`config.mk`:
```
export PLATFORM = ihp-sg13g2
export DESIGN_NAME = fetch_unit
export DESIGN_NICKNAME = d
export VERILOG_FILES = /design/src/rtl/riscv_pkg.sv /design/src/rtl/fetch_fifo.sv /design/src/rtl/fetch_unit.sv
export SDC_FILE = /design/constraint.sdc
export NUM_CORES = 1
export LEC_CHECK = 0
export ABC_AREA = 1
export BUFFER_PORTS_ARGS = -buffer_cell sg13g2_buf_2
export CAP_MARGIN = 20
export CORE_MARGIN = 25
export CORE_UTILIZATION = 29
export DETAILED_ROUTE_END_ITERATION = 6
export PLACE_DENSITY_LB_ADDON = 0.1
export SETUP_SLACK_MARGIN = 0.1
export SYNTH_ARGS = -nofsm -noshare
export SYNTH_HDL_FRONTEND = slang
export SYNTH_SLANG_ARGS = --single-unit
```
`constraint.sdc`:
```
create_clock -name clk -period 3.7 [get_ports clk]
set_input_delay 0.185 -clock clk [delete_from_list [all_inputs] [get_ports clk]]
set_output_delay 0.185 -clock clk [all_outputs]
set_load 0.005 [all_outputs]
```
`src/rtl/riscv_pkg.sv`:
```
// rtl/riscv_pkg.sv - shared RV32 constants: widths, reset PC, NOP, opcodes, fetch states
package riscv_pkg;

  localparam int XLEN = 32;
  localparam logic [XLEN-1:0] RESET_PC = 32'h0000_0000;
  localparam logic [31:0] NOP_INSTR = 32'h0000_0013;

  localparam logic [6:0] OPC_LOAD   = 7'b0000011;
  localparam logic [6:0] OPC_STORE  = 7'b0100011;
  localparam logic [6:0] OPC_RTYPE  = 7'b0110011;
  localparam logic [6:0] OPC_BRANCH = 7'b1100011;
  localparam logic [6:0] OPC_ITYPE  = 7'b0010011;
  localparam logic [6:0] OPC_JAL    = 7'b1101111;
  localparam logic [6:0] OPC_LUI    = 7'b0110111;

  typedef enum logic {
    FETCH = 1'b0,
    FLUSH = 1'b1
  } fetch_state_e;

endpackage

```
`src/rtl/fetch_fifo.sv`:
```
// rtl/fetch_fifo.sv - in-order buffer of fetched {instr, pc} pairs; flush beats push
module fetch_fifo #(
  parameter int DEPTH = 2,
  parameter int XLEN  = 32
) (
  input  logic                     clk,
  input  logic                     reset,
  input  logic                     flush,
  input  logic                     push,
  input  logic [31:0]              push_instr,
  input  logic [XLEN-1:0]          push_pc,
  input  logic                     pop,
  output logic [31:0]              head_instr,
  output logic [XLEN-1:0]          head_pc,
  output logic [$clog2(DEPTH):0]   count
);

  localparam int AW = $clog2(DEPTH);
  localparam int CW = AW + 1;

  logic [31:0]     instr_mem [DEPTH];
  logic [XLEN-1:0] pc_mem    [DEPTH];
  logic [AW-1:0]   rd_ptr;
  logic [AW-1:0]   wr_ptr;

  always_ff @(posedge clk) begin
    if (reset || flush) begin
      rd_ptr <= '0;
      wr_ptr <= '0;
      count  <= '0;
    end else begin
      if (push) wr_ptr <= wr_ptr + AW'(1);
      if (pop)  rd_ptr <= rd_ptr + AW'(1);
      count <= count + CW'(push) - CW'(pop);
    end
  end

  // Storage is not reset; occupancy alone decides what is visible.
  always_ff @(posedge clk) begin
    if (push && !flush && !reset) begin
      instr_mem[wr_ptr] <= push_instr;
      pc_mem[wr_ptr]    <= push_pc;
    end
  end

  assign head_instr = instr_mem[rd_ptr];
  assign head_pc    = pc_mem[rd_ptr];

endmodule

```
`src/rtl/fetch_unit.sv`:
```
// rtl/fetch_unit.sv - PC owner and imem requester feeding decode through an in-order buffer
module fetch_unit
  import riscv_pkg::fetch_state_e, riscv_pkg::FETCH, riscv_pkg::FLUSH, riscv_pkg::NOP_INSTR;
#(
  parameter int              XLEN     = riscv_pkg::XLEN,
  parameter logic [XLEN-1:0] RESET_PC = riscv_pkg::RESET_PC,
  parameter int              DEPTH    = 2
) (
  input  logic            clk,
  input  logic            reset,
  output logic            imem_req_valid,
  input  logic            imem_req_ready,
  output logic [XLEN-1:0] imem_req_addr,
  input  logic            imem_resp_valid,
  input  logic [31:0]     imem_resp_data,
  input  logic            redirect,
  input  logic [XLEN-1:0] redirect_pc,
  output logic            dec_valid,
  input  logic            dec_ready,
  output logic [31:0]     dec_instr,
  output logic [XLEN-1:0] dec_pc,
  output logic [XLEN-1:0] dec_pc_plus4
);

  localparam int CW = $clog2(DEPTH) + 1;
  localparam logic [CW:0] DEPTH_W = (CW + 1)'(DEPTH);

  fetch_state_e    state;
  fetch_state_e    state_next;
  logic [XLEN-1:0] pc;
  logic [XLEN-1:0] resp_pc;
  logic [XLEN-1:0] hold_pc;
  logic [XLEN-1:0] target_pc;
  logic [CW-1:0]   outstanding;
  logic [CW-1:0]   drop;
  logic [CW-1:0]   drop_next;
  logic [CW-1:0]   count;
  logic [CW:0]     occupancy;
  logic [31:0]     head_instr;
  logic [XLEN-1:0] head_pc;
  logic            pop;
  logic            accept;
  logic            resp_fire;
  logic            push;
  logic            unused_pc_bits;

  assign unused_pc_bits = ^redirect_pc[1:0];
  assign target_pc      = {redirect_pc[XLEN-1:2], 2'b00};

  assign dec_valid = (count != '0);
  assign pop       = dec_valid & dec_ready;
  assign resp_fire = imem_resp_valid & ~reset;
  assign accept    = imem_req_valid & imem_req_ready;
  assign push      = resp_fire & (state == FETCH);
  assign occupancy = {1'b0, outstanding} + {1'b0, count} - (CW + 1)'(pop);

  assign imem_req_addr = pc;

  always_comb begin
    state_next     = state;
    drop_next      = drop;
    imem_req_valid = 1'b0;
    if (redirect) begin
      // Everything still in flight becomes stale; a response landing now is already gone.
      drop_next  = outstanding - CW'(resp_fire);
      state_next = (drop_next != '0) ? FLUSH : FETCH;
    end else begin
      case (state)
        FETCH: imem_req_valid = (occupancy < DEPTH_W);
        FLUSH: begin
          if (resp_fire) drop_next = drop - CW'(1);
          if (drop_next == '0) state_next = FETCH;
        end
      endcase
    end
    if (reset) imem_req_valid = 1'b0;
  end

  always_ff @(posedge clk) begin
    if (reset) begin
      state       <= FETCH;
      pc          <= RESET_PC;
      resp_pc     <= RESET_PC;
      hold_pc     <= RESET_PC;
      outstanding <= '0;
      drop        <= '0;
    end else begin
      state       <= state_next;
      drop        <= drop_next;
      outstanding <= outstanding + CW'(accept) - CW'(resp_fire);
      if (redirect) begin
        pc      <= target_pc;
        resp_pc <= target_pc;
      end else begin
        if (accept) pc      <= pc + XLEN'(4);
        if (push)   resp_pc <= resp_pc + XLEN'(4);
      end
      if (dec_valid) hold_pc <= head_pc;
    end
  end

  fetch_fifo #(
    .DEPTH (DEPTH),
    .XLEN  (XLEN)
  ) u_fifo (
    .clk        (clk),
    .reset      (reset),
    .flush      (redirect),
    .push       (push),
    .push_instr (imem_resp_data),
    .push_pc    (resp_pc),
    .pop        (pop),
    .head_instr (head_instr),
    .head_pc    (head_pc),
    .count      (count)
  );

  assign dec_instr    = dec_valid ? head_instr : NOP_INSTR;
  assign dec_pc       = dec_valid ? head_pc : hold_pc;
  assign dec_pc_plus4 = dec_pc + XLEN'(4);

endmodule

```
After elaboration in Yosys (flattened, before gate mapping)

Memory sizes are Yosys's and may differ from the RTL's. A register that Yosys moved wholly into a read port is not among the register bits.
Index checks and enable logic that the tools add are counted.
Widths: inputs -> output; s select.

Register bits: 105
Memory bits (writable): 128
Input bits: 70
Output and inout port bits: 130
Logic and storage cells: 69
Memories kept: 2

Add/subtract/negate cells: 13
Order comparisons: 1
Multiplexer cells: 24
Bitwise logic cells: 6
Reduce and logical (&&, ||, !) cells: 12

Memory list:

| memory           | depth | bits a word | rd ports | clocked after memory_dff | wr ports | RTL line         | text |
|---|---|---|---|---|---|---|---|
| u_fifo.instr_mem | 2     | 32          | 1        | 1                        | 1        | fetch_fifo.sv:21 | `logic [31:0] instr_mem [DEPTH];` |
| u_fifo.pc_mem    | 2     | 32          | 1        | 1                        | 1        | fetch_fifo.sv:22 | `logic [XLEN-1:0] pc_mem [DEPTH];` |

Operator list:

| kind                  | count |
|---|---|
| $mux 32               | 6 |
| $add 32x3->32 const B | 3 |
| $mux 1                | 13 |
| $mux 2                | 5 |
| $reduce_bool 2->1     | 5 |
| $sub 2x1->2           | 3 |
| $add 2x1->2           | 2 |
| $and 1x1->1           | 4 |
| $add 2x2->3           | 1 |
| $lt 3x2->1 const B    | 1 |
| $sub 3x1->3           | 1 |
| $add 1x1->1 const B   | 2 |
| $logic_and 1x1->1     | 2 |
| $logic_not 1->1       | 2 |
| $logic_not 2->1       | 1 |
| $not 1->1             | 2 |
| $reduce_or 2->1       | 1 |
| $sub 2x1->2 const B   | 1 |
| $logic_or 1x1->1      | 1 |

Depth between registers and ports, before layout

Gate-level depths: netlist of run 1.

Depth after elaboration: 10
Gate-level depth with buffers: 23
Gate-level depth less buffers: 22

Hierarchy

A second synthesis of run 1 with hierarchy kept.

Cells, all modules: 1367
Area, all modules: 22080.0 sq um

By module, submodules not included:

| module     | times used | cells each | area an instance (sq um) | seq. area each (sq um) |
|---|---|---|---|---|
| fetch_fifo | 1          | 581        | 11242.0                  | 6515.5 |
| fetch_unit | 1          | 786        | 10838.0                  | 4751.9 |

Least setup slack after synthesis of run 1

OpenSTA, ideal clock, no wires.

Path kind: register -> output
Start point: register u_fifo.count[0]
End point: output port dec_pc_plus4[31]
Data arrival time: 2532 ps
Data required time: 3515 ps
Slack: 983 ps
Cell stages (with the launch flop): 19
Buffers on the path: 1
Cell sequence: dfrbpq_1 -> inv_4 -> nand2_2 -> inv_4 -> buf_8 -> nand2_1 -> nand2_1 -> nand4_1 -> nor3_2 -> nand4_1 -> nor3_2 -> nand4_1 -> nor3_2 -> nand4_1 -> nor3_2 -> nand4_1 -> nor3_2 -> nand3_1 -> nand2_1

Longest elaborated chain between the ends: 3

Ends and longest elaborated chain:

| element                | RTL line          | text |
|---|---|---|
| start, declared        | fetch_fifo.sv:15  | `output logic [$clog2(DEPTH):0] count` |
| start signal, assigned | fetch_fifo.sv:34  | `count <= count + CW'(push) - CW'(pop);` |
| $reduce_bool 2->1      | fetch_unit.sv:50  | `assign dec_valid = (count != '0);` |
| $mux 32                | -                 |  |
| net dec_pc[5]          | fetch_unit.sv:21  | `output logic [XLEN-1:0] dec_pc,` |
| $add 32x3->32          | fetch_unit.sv:120 | `assign dec_pc_plus4 = dec_pc + XLEN'(4);` |
| end, declared          | fetch_unit.sv:22  | `output logic [XLEN-1:0] dec_pc_plus4` |

The timed path passes the listed nets, and every way through them passes these cells.

==> results of run 1 <==
[per-stage QoR]
step	area [sq um]	worst slack, ns
5_1_grt	26400	0.0615
6_report	26400	0.402
3_5_place_dp	24500	0.0557
4_1_cts	26300	0.178
3_3_place_gp	24500	0.158
2_1_floorplan	22500	0.983
[layout make-up]
| cell class | count | area [sq um] | share of cell area |
|---|---|---|---|
| multi-input cells | 922 | 8160 | 0.309 |
| clock buffers | 42 | 1710 | 0.0647 |
| inverters | 177 | 982 | 0.0371 |
| flip-flops and latches | 226 | 11100 | 0.419 |
| tie cells | 228 | 1650 | 0.0626 |
| repair buffers | 340 | 2860 | 0.108 |
[repair_timing]
item | 4_1_cts | 5_1_grt
gates cloned | 0 | 0
resized for setup | 0 | 1
setup buffers | 5 | 21
pin swaps | 3 | 10
setup endpoints to repair | 7 | 10
[cells in the final DEF, fill, tap and decap left out]
master / n
dfrbpq_2: 1
a21oi_2: 1
inv_4: 3
nand2b_1: 62
buf_2: 202
xnor2_1: 27
buf_1: 135
nor2_2: 3
or2_1: 1
o21ai_1: 195
a221oi_1: 10
nand4_1: 12
and2_1: 7
nor3_2: 9
inv_1: 173
nor2b_1: 8
nand2_2: 4
dfrbpq_1: 225
nand3b_1: 5
nand2_1: 276
a22oi_1: 28
xor2_1: 5
buf_8: 9
tiehi: 226
tielo: 2
buf_4: 3
buf_16: 33
nor4_1: 1
a21o_1: 2
nor2_1: 70
nor3_1: 8
inv_2: 1
a21oi_1: 115
nand3_1: 72
nor4_2: 1
[metal layers]
metal / vias to the layer above / global-route usage
Metal1: 5571 / -
Metal2: 4448 / 0.152
Metal3: 70 / 0.106
Metal4: 0 / 0.0000831
Metal5: - / 0
[cells by family after synthesis]
| group | after synthesis |
|---|---|
| XOR/XNOR | 32 |
| AO/OA/AOI/OAI | 351 |
| flip-flops | 226 |
| other | 2 |
| AND/OR/NAND/NOR | 539 |
| buffers and inverters | 262 |
[cell usage after synthesis (2+ instances only)]
cell type and n:
nand2_1 276, dfrbpq_1 226, o21ai_1 195, inv_1 173, a21oi_1 115, buf_1 80
nand3_1 72, nor2_1 70, nand2b_1 62, a22oi_1 28, xnor2_1 27, nand4_1 12
a221oi_1 10, nor3_2 9, nor2b_1 8, nor3_1 8, and2_1 7, nand3b_1 5
xor2_1 5, nand2_2 4, inv_4 3, nor2_2 3, a21o_1 2, buf_2 2
buf_8 2
[registers in the layout, indices dropped and copies added, names as in the netlist, named ones only]
| register | cells |
|---|---|
| u_fifo.instr_mem | 64 |
| u_fifo.pc_mem | 60 |
| hold_pc | 32 |
| imem_req_addr | 30 |
| resp_pc | 30 |
| drop | 2 |
| outstanding | 2 |
| u_fifo.count | 2 |
| state | 1 |
| u_fifo.rd_ptr | 1 |
| u_fifo.wr_ptr | 1 |
[worst min path at each step]
stage / cells after the start / to / slack (ns)
after floorplan: 2 / hold_pc[0] / 0.26
after global placement: 2 / hold_pc[1] / 0.27
after detailed placement: 2 / hold_pc[1] / 0.27
after CTS: 3 / u_fifo.instr_mem[1][6] / 0.04
after global routing: 3 / u_fifo.instr_mem[1][30] / 0.04
final: 3 / u_fifo.instr_mem[0][20] / 0.08
[where the power goes]
group,switching [mW],internal (mW)
sequential,0.0820,3.63
combinational,0.274,0.180
clock,0.770,1.47
total,1.13,5.28
[critical path, delay by kind of cell (launching register included)]
kind | cells | cell delay [ns]
buf+inv | 5 | 0.58
flops | 1 | 0.23
xor+xnor | 1 | 0.10
simple gates | 16 | 1.89
==> metrics.md, run 1 <==
| Metric | Value |
|---|---|
| DR top layer | `Metal4` |
| Worst-path clk slew | `0.03 ns` |
| Via Count | `10,089` |
| Critical path launch point type | `flip-flop` |
| Initial core utilization | `0.295` |
| Share of cells above drive strength 1 | `0.140` |
| Antenna violations before repair | `0` |
| Largest net degree at the start of global routing | `9` |
| DR iter-0 viols | `408` |
| Syn Std Cell Area | `20,900 sq um` |
| Gpl congestion | `0.541` |
| Hpwl dp | `40,100 um` |
| Reg2reg end | `resp_pc[31]` |
| CTS Buf Count | `38` |
| Seq cells post-synth | `226` |
| Metal4 WL | `655 um` |
| Std cell rows | `70` |
| Tot Pwr | `6.41 mW` |
| Final Max Tran Viols | `0` |
| Syn Inst Count | `1,412` |
| GRT Util Overall | `0.0635` |
| Total gr overflow | `0` |
| Fill cell count | `4,687` |
| Min Hold Slack | `0.0826 ns` |
| Final Setup Violations | `0` |
| Final TNS setup | `0 ns` |
| Max_cap viols | `0` |
| Worst reg-to-reg setup slack | `0.55 ns` |
| Largest family of logic cells by synthesized area | `simple AND/OR/NAND/NOR gates` |
| Leak | `2880 nW` |
| Rel. slew slack | `0.802` |
| Root Buffer | `buf_8` |
| Reg2Reg Depth | `20` |
| Post-Layout Cell Count | `1,935` |
| Util after Layout | `0.373` |
| Largest stage delay, worst path | `0.23 ns` |
| Worst setup endpoint | `dec_pc_plus4[29]` |
| Sink Count | `226` |
| CP Max Fanout | `8` |
| DRT Wirelength | `50,000 um` |
| Post-synth top flop | `dfrbpq_1` |
| Via-to-Cell Ratio | `5.21` |
| Area share of the largest cell type after synthesis | `0.530` |
| Metal3 routed WL | `22,300 um` |
| Cell Chain, Critical Path | `buf_2 -> nand2_1 -> nand3_1 -> nand2_2 -> nor2_2 -> nand4_1 -> nor3_2 -> nand4_1 -> buf_2 -> nor3_2 -> nand4_1 -> buf_4 -> nor3_2 -> nand4_1 -> buf_4 -> nor2_2 -> nand3_1 -> nor3_2 -> nand2_2 -> nor2_1 -> xnor2_1 -> buf_2` |
| Part of the cycle the worst path needs | `0.891` |
| Die height | `318 um` |
| Simple-gate share of the synthesized area | `0.210` |
| Hold_buf cts | `0` |
| Required @ worst endpoint | `3.51 ns` |
| Area grow syn2layout | `26.6%` |
| Post-synthesis average cell area | `14.8 sq um` |
| DR WL/cell | `25.8 um` |
| Yosys top cell by area | `dfrbpq_1` |
| # H-tree levels | `3` |
| Least-Margin Pin Slew | `0.496 ns` |
| # DRC | `0` |
| RSZ-0062 raised after global routing | `false` |
| Hold Path Class | `input pin to flip-flop` |
| WL Metal2 | `27,000 um` |
| Num ports | `200` |
| Sequential area share after synthesis | `0.530` |
| Final Skew | `0.00669 ns` |
| Post-Place Cells | `1,867` |
| Remaining antenna violation count | `0` |
| Slowest cell on the critical path | `dfrbpq_2` |
| Compound-cell area share of the yosys netlist | `0.158` |
| Fin nets | `2,003` |
| Die ar. | `101,000 sq um` |
| TAP cells | `0` |
| Number of diodes | `0` |
| FMAX | `0.303 GHz` |
| Synth warnings | `1` |
| Reg-to-Reg Start | `resp_pc[4]` |
| TritonCTS clock tree | `built` |
| Top cells by area, synth | `dfrbpq_1 (53%), nand2_1 (9.6%), o21ai_1 (8.5%)` |
| Drt pass-1 iters | `4` |
| Clock tree buffer depth | `3` |
| Xor and xnor fraction of the mapped netlist area | `0.0222` |
| Die width | `318 um` |
| Min Tclk post-route | `3.30 ns` |
| Synth cell types | `33` |
| Number of I/O port buffers | `195` |
| First-pass GRT wire length | `74,800 um` |
| Maximum vdd ir drop | `4.86 mV` |
| WP data arrival | `3.11 ns` |
| Hold Violations, Final | `0` |
| Hold_sp | `imem_resp_data[20]` |
| PD cells | `242 nW/um^2` |
| Max-fanout violation count | `0` |
| Post-synthesis mux area share | `0` |
| Core Area | `70,900 sq um` |
| Clock Latency Late Sink | `0.30 ns` |
| Critical Path End Type | `output pin` |
| WS Path Type | `flip-flop to output pin` |
| Vias in the first global route | `10,649` |
| Status | `finished clean` |
Power figures use the tool's default switching activity.
==> run 2: changes to the inputs <==
--- a/config.mk
+++ b/config.mk
@@ -6,7 +6,7 @@
 export NUM_CORES = 1
 export LEC_CHECK = 0
 export ABC_AREA = 1
-export BUFFER_PORTS_ARGS = -buffer_cell sg13g2_buf_2
+export BUFFER_PORTS_ARGS = -buffer_cell sg13g2_buf_4
 export CAP_MARGIN = 20
 export CORE_MARGIN = 25
 export CORE_UTILIZATION = 29
==> run 2 against run 1 <==
  * First-iteration DRC count up 3.4%
  * Global-route usage down 0.067 points
  * Combinational power up 8.8%
  * Non-clock buffer count down 4
  * Critical path type is now flip-flop to flip-flop
  * Largest power group unchanged
==> metrics.md, run 2 (synthesized netlist as in run 1, its figures left out) <==
| Metric | Value |
|---|---|
| Area grow syn2layout | `31.6%` |
| Reg-to-Reg Start | `resp_pc[4]` |
| Via Count | `10,049 (-0.40%)` |
| Share of cells above drive strength 1 | `0.141 (+0.00132)` |
| Number of diodes | `0 (unchanged)` |
| Most frequent cells in the layout | `nand2_1 (275), dfrbpq_1 (226), tiehi (226)` |
| Critical Path Start | `resp_pc[4]` |
| Largest net degree at the start of global routing | `9 (unchanged)` |
| Metal4 WL | `486 um (-26%)` |
| Antenna violations before repair | `0 (unchanged)` |
| Num ports | `200 (unchanged)` |
| GRT Util Overall | `0.0628 (-0.000665)` |
| WP data arrival | `3.44 ns (+0.33 ns)` |
| Hpwl dp | `40,000 um (-0.15%)` |
| WS Path Type | `flip-flop to flip-flop` |
| Gpl congestion | `0.535 (-1.2%)` |
| FMAX | `0.306 GHz (+0.91%)` |
| Clock Latency Late Sink | `0.30 ns (about the same)` |
| Worst-path clk slew | `0.03 ns (about the same)` |
| Hold_buf cts | `0 (unchanged)` |
| Final Max Tran Viols | `0 (unchanged)` |
| TAP cells | `0 (unchanged)` |
| Final Skew | `0.00558 ns (-0.00111 ns)` |
| Final Setup Violations | `0 (unchanged)` |
| Maximum vdd ir drop | `6.06 mV (+25%)` |
| Worst reg-to-reg setup slack | `0.43 ns (-0.12 ns)` |
| Post-Layout Cell Count | `1,931 (-0.21%)` |
| Sink Count | `226 (unchanged)` |
| Slowest cell on the critical path | `nand3_1` |
| Min Tclk post-route | `3.27 ns (-0.0297 ns)` |
| Core Area | `70,900 sq um (unchanged)` |
| TritonCTS clock tree | `built` |
| Least-Margin Pin Slew | `0.473 ns (-0.0235 ns)` |
| First-pass GRT wire length | `73,900 um (-1.3%)` |
| Commonest non-fill, non-tap cell in the layout | `nand2_1` |
| # DRC | `0 (unchanged)` |
| # H-tree levels | `3 (unchanged)` |
| DR WL/cell | `25.6 um (-0.91%)` |
| CTS Buf Count | `38 (unchanged)` |
| Largest stage delay, worst path | `0.27 ns (+0.04 ns)` |
| Die width | `318 um (unchanged)` |
| Number of I/O port buffers | `195 (unchanged)` |
| Reg2reg end | `resp_pc[31]` |
| Metal3 routed WL | `21,900 um (-2.1%)` |
| WL Metal2 | `27,000 um (+0.32%)` |
| Post-Place Cells | `1,864 (-0.16%)` |
| Crit path top cell by count | `nand2_1` |
| Rel. slew slack | `0.811 (+0.00937)` |
| Area of the multi-input gates | `8160 sq um (about the same)` |
| Root Buffer | `buf_8` |
| Max-fanout violation count | `0 (unchanged)` |
| Critical path depth | `19 (-14%)` |
| Die height | `318 um (unchanged)` |
| DR iter-0 viols | `422 (+3.4%)` |
| Fill cell count | `4,572 (-2.5%)` |
| Fin nets | `1,999 (-0.20%)` |
| Status | `finished clean` |
| Delay-heaviest family, CP | `simple AND/OR/NAND/NOR gates` |
| Std cell rows | `70 (unchanged)` |
| Hold Path Class | `input pin to flip-flop` |
| Drt pass-1 iters | `4 (unchanged)` |
| Leak | `2850 nW (-1.0%)` |
| DRT Wirelength | `49,400 um (-1.1%)` |
| PD cells | `235 nW/um^2 (-3.2%)` |
| Total gr overflow | `0 (unchanged)` |
| Critical Path End Type | `flip-flop` |
| Reg2Reg Depth | `19 (-5.0%)` |
| CP Max Fanout | `5 (-3)` |
| Hold Violations, Final | `0 (unchanged)` |
| Remaining antenna violation count | `0 (unchanged)` |
| Final TNS setup | `0 ns (unchanged)` |
| Critical path launch point type | `flip-flop` |
| Largest register FFs | `64 (unchanged)` |
| Required @ worst endpoint | `3.87 ns (+0.36 ns)` |
| Place WS | `0.0442 ns (-0.0115 ns)` |
| Worst Slack Setup Final | `0.431 ns (+0.0297 ns)` |
| Worst path bufs/invs | `2 (-3)` |
| Part of the cycle the worst path needs | `0.883 (-0.00803)` |
| Largest registers | `u_fifo.instr_mem (64), u_fifo.pc_mem (60), hold_pc (32)` |
| Cell Chain, Critical Path | `inv_1 -> nor3_1 -> nand2_1 -> nor2_1 -> nand2_1 -> nor3_2 -> nand4_1 -> nor3_1 -> nand4_1 -> buf_4 -> nor3_2 -> nand4_1 -> nor3_1 -> nand3_1 -> nor3_2 -> nand2_1 -> nand2_1 -> nand3_1 -> a21oi_1` |
| RSZ-0062 raised after global routing | `false` |
| Most flop-heavy register | `u_fifo.instr_mem` |
| Max_cap viols | `0 (unchanged)` |
| Hold_sp | `imem_resp_data[31]` |
| Worst setup endpoint | `resp_pc[31]` |
| Vias in the first global route | `10,459 (-1.8%)` |
| Via-to-Cell Ratio | `5.20 (-0.19%)` |
| Initial core utilization | `0.295 (unchanged)` |
| Register area | `11,100 sq um (about the same)` |
| Die ar. | `101,000 sq um (unchanged)` |
| Clock tree buffer depth | `3 (unchanged)` |
[run 2: changes by cell type in the layout (fill, tap and decap cells not counted), sizes merged]
cell / delta
buf: -4
[run 2: stage by stage]
stage                util  hold WS, ns  area [sq um]  total power [mW]
finish              0.388       0.0756         27500              6.45
global route        0.388       0.0353         27500              6.68
CTS                 0.385       0.0360         27300              6.50
detailed placement  0.361        0.276         25600              4.24
global placement    0.361        0.270         25600              4.23
floorplan               -        0.257         22500              4.01
[run 2: worst register-to-register path: stages (launching register included)]
cell      delay, ns
dfrbpq_1       0.19
inv_1          0.09
nor3_1         0.16
nand2_1        0.10
nor2_1         0.10
nand2_1        0.17
nor3_2         0.17
nand4_1        0.26
nor3_1         0.25
nand4_1        0.17
buf_4          0.12
nor3_2         0.16
nand4_1        0.26
nor3_1         0.22
nand3_1        0.27
nor3_2         0.16
nand2_1        0.10
nand2_1        0.05
nand3_1        0.07
a21oi_1        0.07
[run 2: where the power goes]
part | internal (mW) | switching (mW) | total [mW]
sequential | 3.63 | 0.0835 | 3.71
combinational | 0.219 | 0.276 | 0.495
clock | 1.47 | 0.770 | 2.24
total | 5.32 | 1.13 | 6.45
[run 2: cell type report]
class                   count  area share
clock buffers              42      0.0622
inverters                 177      0.0357
multi-input cells         922       0.297
flip-flops and latches    226       0.403
tie cells                 228      0.0602
repair buffers            336       0.142
[run 2: repair_timing]
| item | CTS | global route |
|---|---|---|
| gates resized for setup | 0 | 6 |
| setup endpoints to repair | 8 | 8 |
| endpoints found under the hold margin | 0 | 0 |
| setup buffers | 5 | 20 |
| pin swaps | 4 | 11 |
[run 2: routing by layer]
metal,global-route usage,part of all wire
Metal3,0.103,0.44
Metal5,0,0
Metal2,0.152,0.55
Metal4,0.000499,0.0098
[run 2: worst min path at each step]
stage	cells past startpoint	endpoint
2_1_floorplan	2	hold_pc[0]
3_3_place_gp	2	hold_pc[1]
3_5_place_dp	2	hold_pc[0]
4_1_cts	3	u_fifo.instr_mem[1][23]
5_1_grt	3	u_fifo.instr_mem[1][19]
6_report	3	u_fifo.instr_mem[0][31]
==> run 3: changes to the inputs <==
--- a/config.mk
+++ b/config.mk
@@ -10,8 +10,10 @@
 export CAP_MARGIN = 20
 export CORE_MARGIN = 25
 export CORE_UTILIZATION = 29
+export CTS_BUF_LIST = sg13g2_buf_16
 export DETAILED_ROUTE_END_ITERATION = 6
 export PLACE_DENSITY_LB_ADDON = 0.1
+export REMOVE_ABC_BUFFERS = 1
 export SETUP_SLACK_MARGIN = 0.1
 export SYNTH_ARGS = -nofsm -noshare
 export SYNTH_HDL_FRONTEND = slang
==> run 3 against run 2 <==
  * Fmax up 0.44%
  * Register-to-register slack better by 0.19 ns
  * Critical path depth up 3
  * Sequential power about the same
  * Largest power group unchanged
  * Clock skew down 0.00080 ns
  * Count of clock-buffer cells in the layout unchanged
  * Non-clock buffer count down 8
  * Critical endpoint is now dec_pc_plus4[29]
  * Worst setup slack better by 0.014 ns
==> metrics.md, run 3 (synthesized netlist as in run 1, its figures left out) <==
| Metric | Value |
|---|---|
| FMAX | `0.307 GHz (+0.44%)` |
| Remaining antenna violation count | `0 (unchanged)` |
| Hold_buf cts | `0 (unchanged)` |
| Gpl congestion | `0.530 (-0.97%)` |
| Reg-to-Reg Start | `resp_pc[4]` |
| Hpwl dp | `38,700 um (-3.2%)` |
| Min Tclk post-route | `3.25 ns (-0.0143 ns)` |
| Hold_sp | `imem_resp_data[7]` |
| Final Skew | `0.00478 ns (-0.000803 ns)` |
| Via-to-Cell Ratio | `5.21 (+0.11%)` |
| Max_cap viols | `0 (unchanged)` |
| Number of I/O port buffers | `195 (unchanged)` |
| Reg2reg end | `resp_pc[31]` |
| Rel. slew slack | `0.818 (+0.00683)` |
| Worst hold path endpoint | `u_fifo.instr_mem[0][7]` |
| Part of the cycle the worst path needs | `0.880 (-0.00386)` |
| Total gr overflow | `0 (unchanged)` |
| Most flop-heavy register | `u_fifo.instr_mem` |
| Antenna violations before repair | `0 (unchanged)` |
| Core Area | `70,900 sq um (unchanged)` |
| Die ar. | `101,000 sq um (unchanged)` |
| CTS Buf Count | `38 (unchanged)` |
| Place WS | `0.216 ns (+0.172 ns)` |
| Vias in the first global route | `10,798 (+3.2%)` |
| DR WL/cell | `25.0 um (-2.3%)` |
| Fin area | `27,600 sq um (+0.46%)` |
| Final Setup Violations | `0 (unchanged)` |
| GRT Util Overall | `0.0621 (-0.000684)` |
| Placed cell areas | `25,500 sq um (about the same)` |
| Std cell rows | `70 (unchanged)` |
| # H-tree levels | `3 (unchanged)` |
| Status | `finished clean` |
| Hold Violations, Final | `0 (unchanged)` |
| Register area | `11,100 sq um (about the same)` |
| Number of diodes | `0 (unchanged)` |
| Least-Margin Pin Slew | `0.456 ns (-0.0171 ns)` |
| Sink Count | `226 (unchanged)` |
| Worst Slack Setup Final | `0.446 ns (+0.0143 ns)` |
| Max-fanout violation count | `0 (unchanged)` |
| Maximum vdd ir drop | `9.92 mV (+64%)` |
| Area grow syn2layout | `32.2%` |
| Largest net degree at the start of global routing | `9 (unchanged)` |
| PD cells | `241 nW/um^2 (+2.6%)` |
| First-pass GRT wire length | `73,500 um (-0.54%)` |
| Final Max Tran Viols | `0 (unchanged)` |
| WP data arrival | `3.07 ns (-0.37 ns)` |
| Root Buffer | `buf_16` |
| Area of the multi-input gates | `8160 sq um (about the same)` |
| Die width | `318 um (unchanged)` |
| Commonest non-fill, non-tap cell in the layout | `nand2_1` |
| DRT Wirelength | `48,100 um (-2.7%)` |
| Reg2Reg Depth | `19 (unchanged)` |
| Num ports | `200 (unchanged)` |
| Hold Path Class | `input pin to flip-flop` |
| # DRC | `0 (unchanged)` |
| Leak | `2830 nW (-0.44%)` |
| TAP cells | `0 (unchanged)` |
| Initial core utilization | `0.295 (unchanged)` |
| Clock Latency Late Sink | `0.26 ns (-0.04 ns)` |
| CP Max Fanout | `8 (+3)` |
| Die height | `318 um (unchanged)` |
| Critical Path End Type | `output pin` |
| Largest register FFs | `64 (unchanged)` |
| RSZ-0062 raised after global routing | `false` |
| Most frequent cells in the layout | `nand2_1 (276), tiehi (226), dfrbpq_1 (225)` |
| Worst reg-to-reg setup slack | `0.62 ns (+0.19 ns)` |
| Drt pass-1 iters | `4 (unchanged)` |
| DR iter-0 viols | `441 (+4.5%)` |
| Via Count | `10,018 (-0.31%)` |
| Final TNS setup | `0 ns (unchanged)` |
| Fill cell count | `4,588 (+0.35%)` |
| Required @ worst endpoint | `3.51 ns (-0.36 ns)` |
| TritonCTS clock tree | `built` |
| Clock tree buffer depth | `3 (unchanged)` |
| Largest registers | `u_fifo.instr_mem (64), u_fifo.pc_mem (60), hold_pc (32)` |
| Critical path launch point type | `flip-flop` |
| Worst-path clk slew | `0.02 ns (about the same)` |
| Share of cells above drive strength 1 | `0.140 (-0.000454)` |
| WS Path Type | `flip-flop to output pin` |
| Fin nets | `1,991 (-0.40%)` |
| Hold depth | `3 (unchanged)` |
run 3: where the power goes:
| part | total, mW | switching [mW] | internal (mW) |
|---|---|---|---|
| clock | 2.45 | 0.795 | 1.65 |
| sequential | 3.71 | 0.0838 | 3.63 |
| combinational | 0.486 | 0.269 | 0.217 |
run 3: critical path: stages, from the launching register on:
cell      delay [ns]
dfrbpq_2        0.24
buf_4           0.14
nand2_1         0.05
nand3_1         0.06
nand2_2         0.10
nor2_2          0.11
nand4_1         0.17
nor3_2          0.17
nand4_1         0.12
buf_2           0.12
nor3_2          0.14
nand4_1         0.11
buf_2           0.12
nor3_2          0.15
nand4_1         0.16
buf_2           0.13
nor2_2          0.06
nand3_1         0.15
nor3_2          0.13
nand2_2         0.08
nor2_1          0.07
xnor2_1         0.10
buf_4           0.11
run 3: layout make-up:
type / instances / area share
Sequential cell: 226 / 0.401
Tie cell: 228 / 0.0599
Clock buffer: 42 / 0.0690
Timing Repair Buffer: 328 / 0.139
Multi-Input combinational cell: 922 / 0.296
Inverter: 177 / 0.0355
run 3: worst max path at each step:
| stage | start | cells after the start | end | slack (ns) |
|---|---|---|---|---|
| global route | flip-flop | 22 | dec_pc_plus4[29] | 0.09 |
| detailed placement | flip-flop | 17 | dec_pc_plus4[30] | 0.22 |
| finish | flip-flop | 22 | dec_pc_plus4[29] | 0.45 |
| floorplan | u_fifo.count[0] | 17 | dec_pc_plus4[31] | 0.37 |
| CTS | flip-flop | 18 | dec_pc_plus4[30] | 0.12 |
| global placement | flip-flop | 19 | dec_pc_plus4[29] | 0.34 |
run 3: timing repair:
item                                    CTS  global route
pin swaps                                 3             9
setup buffers                             3            17
endpoints found under the setup margin    6            12
resized for setup                         0             2
run 3: metal layers:
metal	vias to the layer above	wire (um)	GRT usage
Metal5	-	0	0
Metal4	0	979	0.00333
Metal1	5556	-	-
Metal3	70	23300	0.110
Metal2	4392	23900	0.138
run 3: per-stage QoR:
stage                     hold slack, ns  power [mW]  instances  utilization
after floorplan                    0.238        4.00       1553            -
after global placement             0.269        4.23       1861        0.360
after detailed placement           0.276        4.23       1861        0.360
after CTS                         0.0644        6.71       1906        0.388
after global routing              0.0604        6.90       1923        0.390
final                              0.113        6.65       1923        0.390
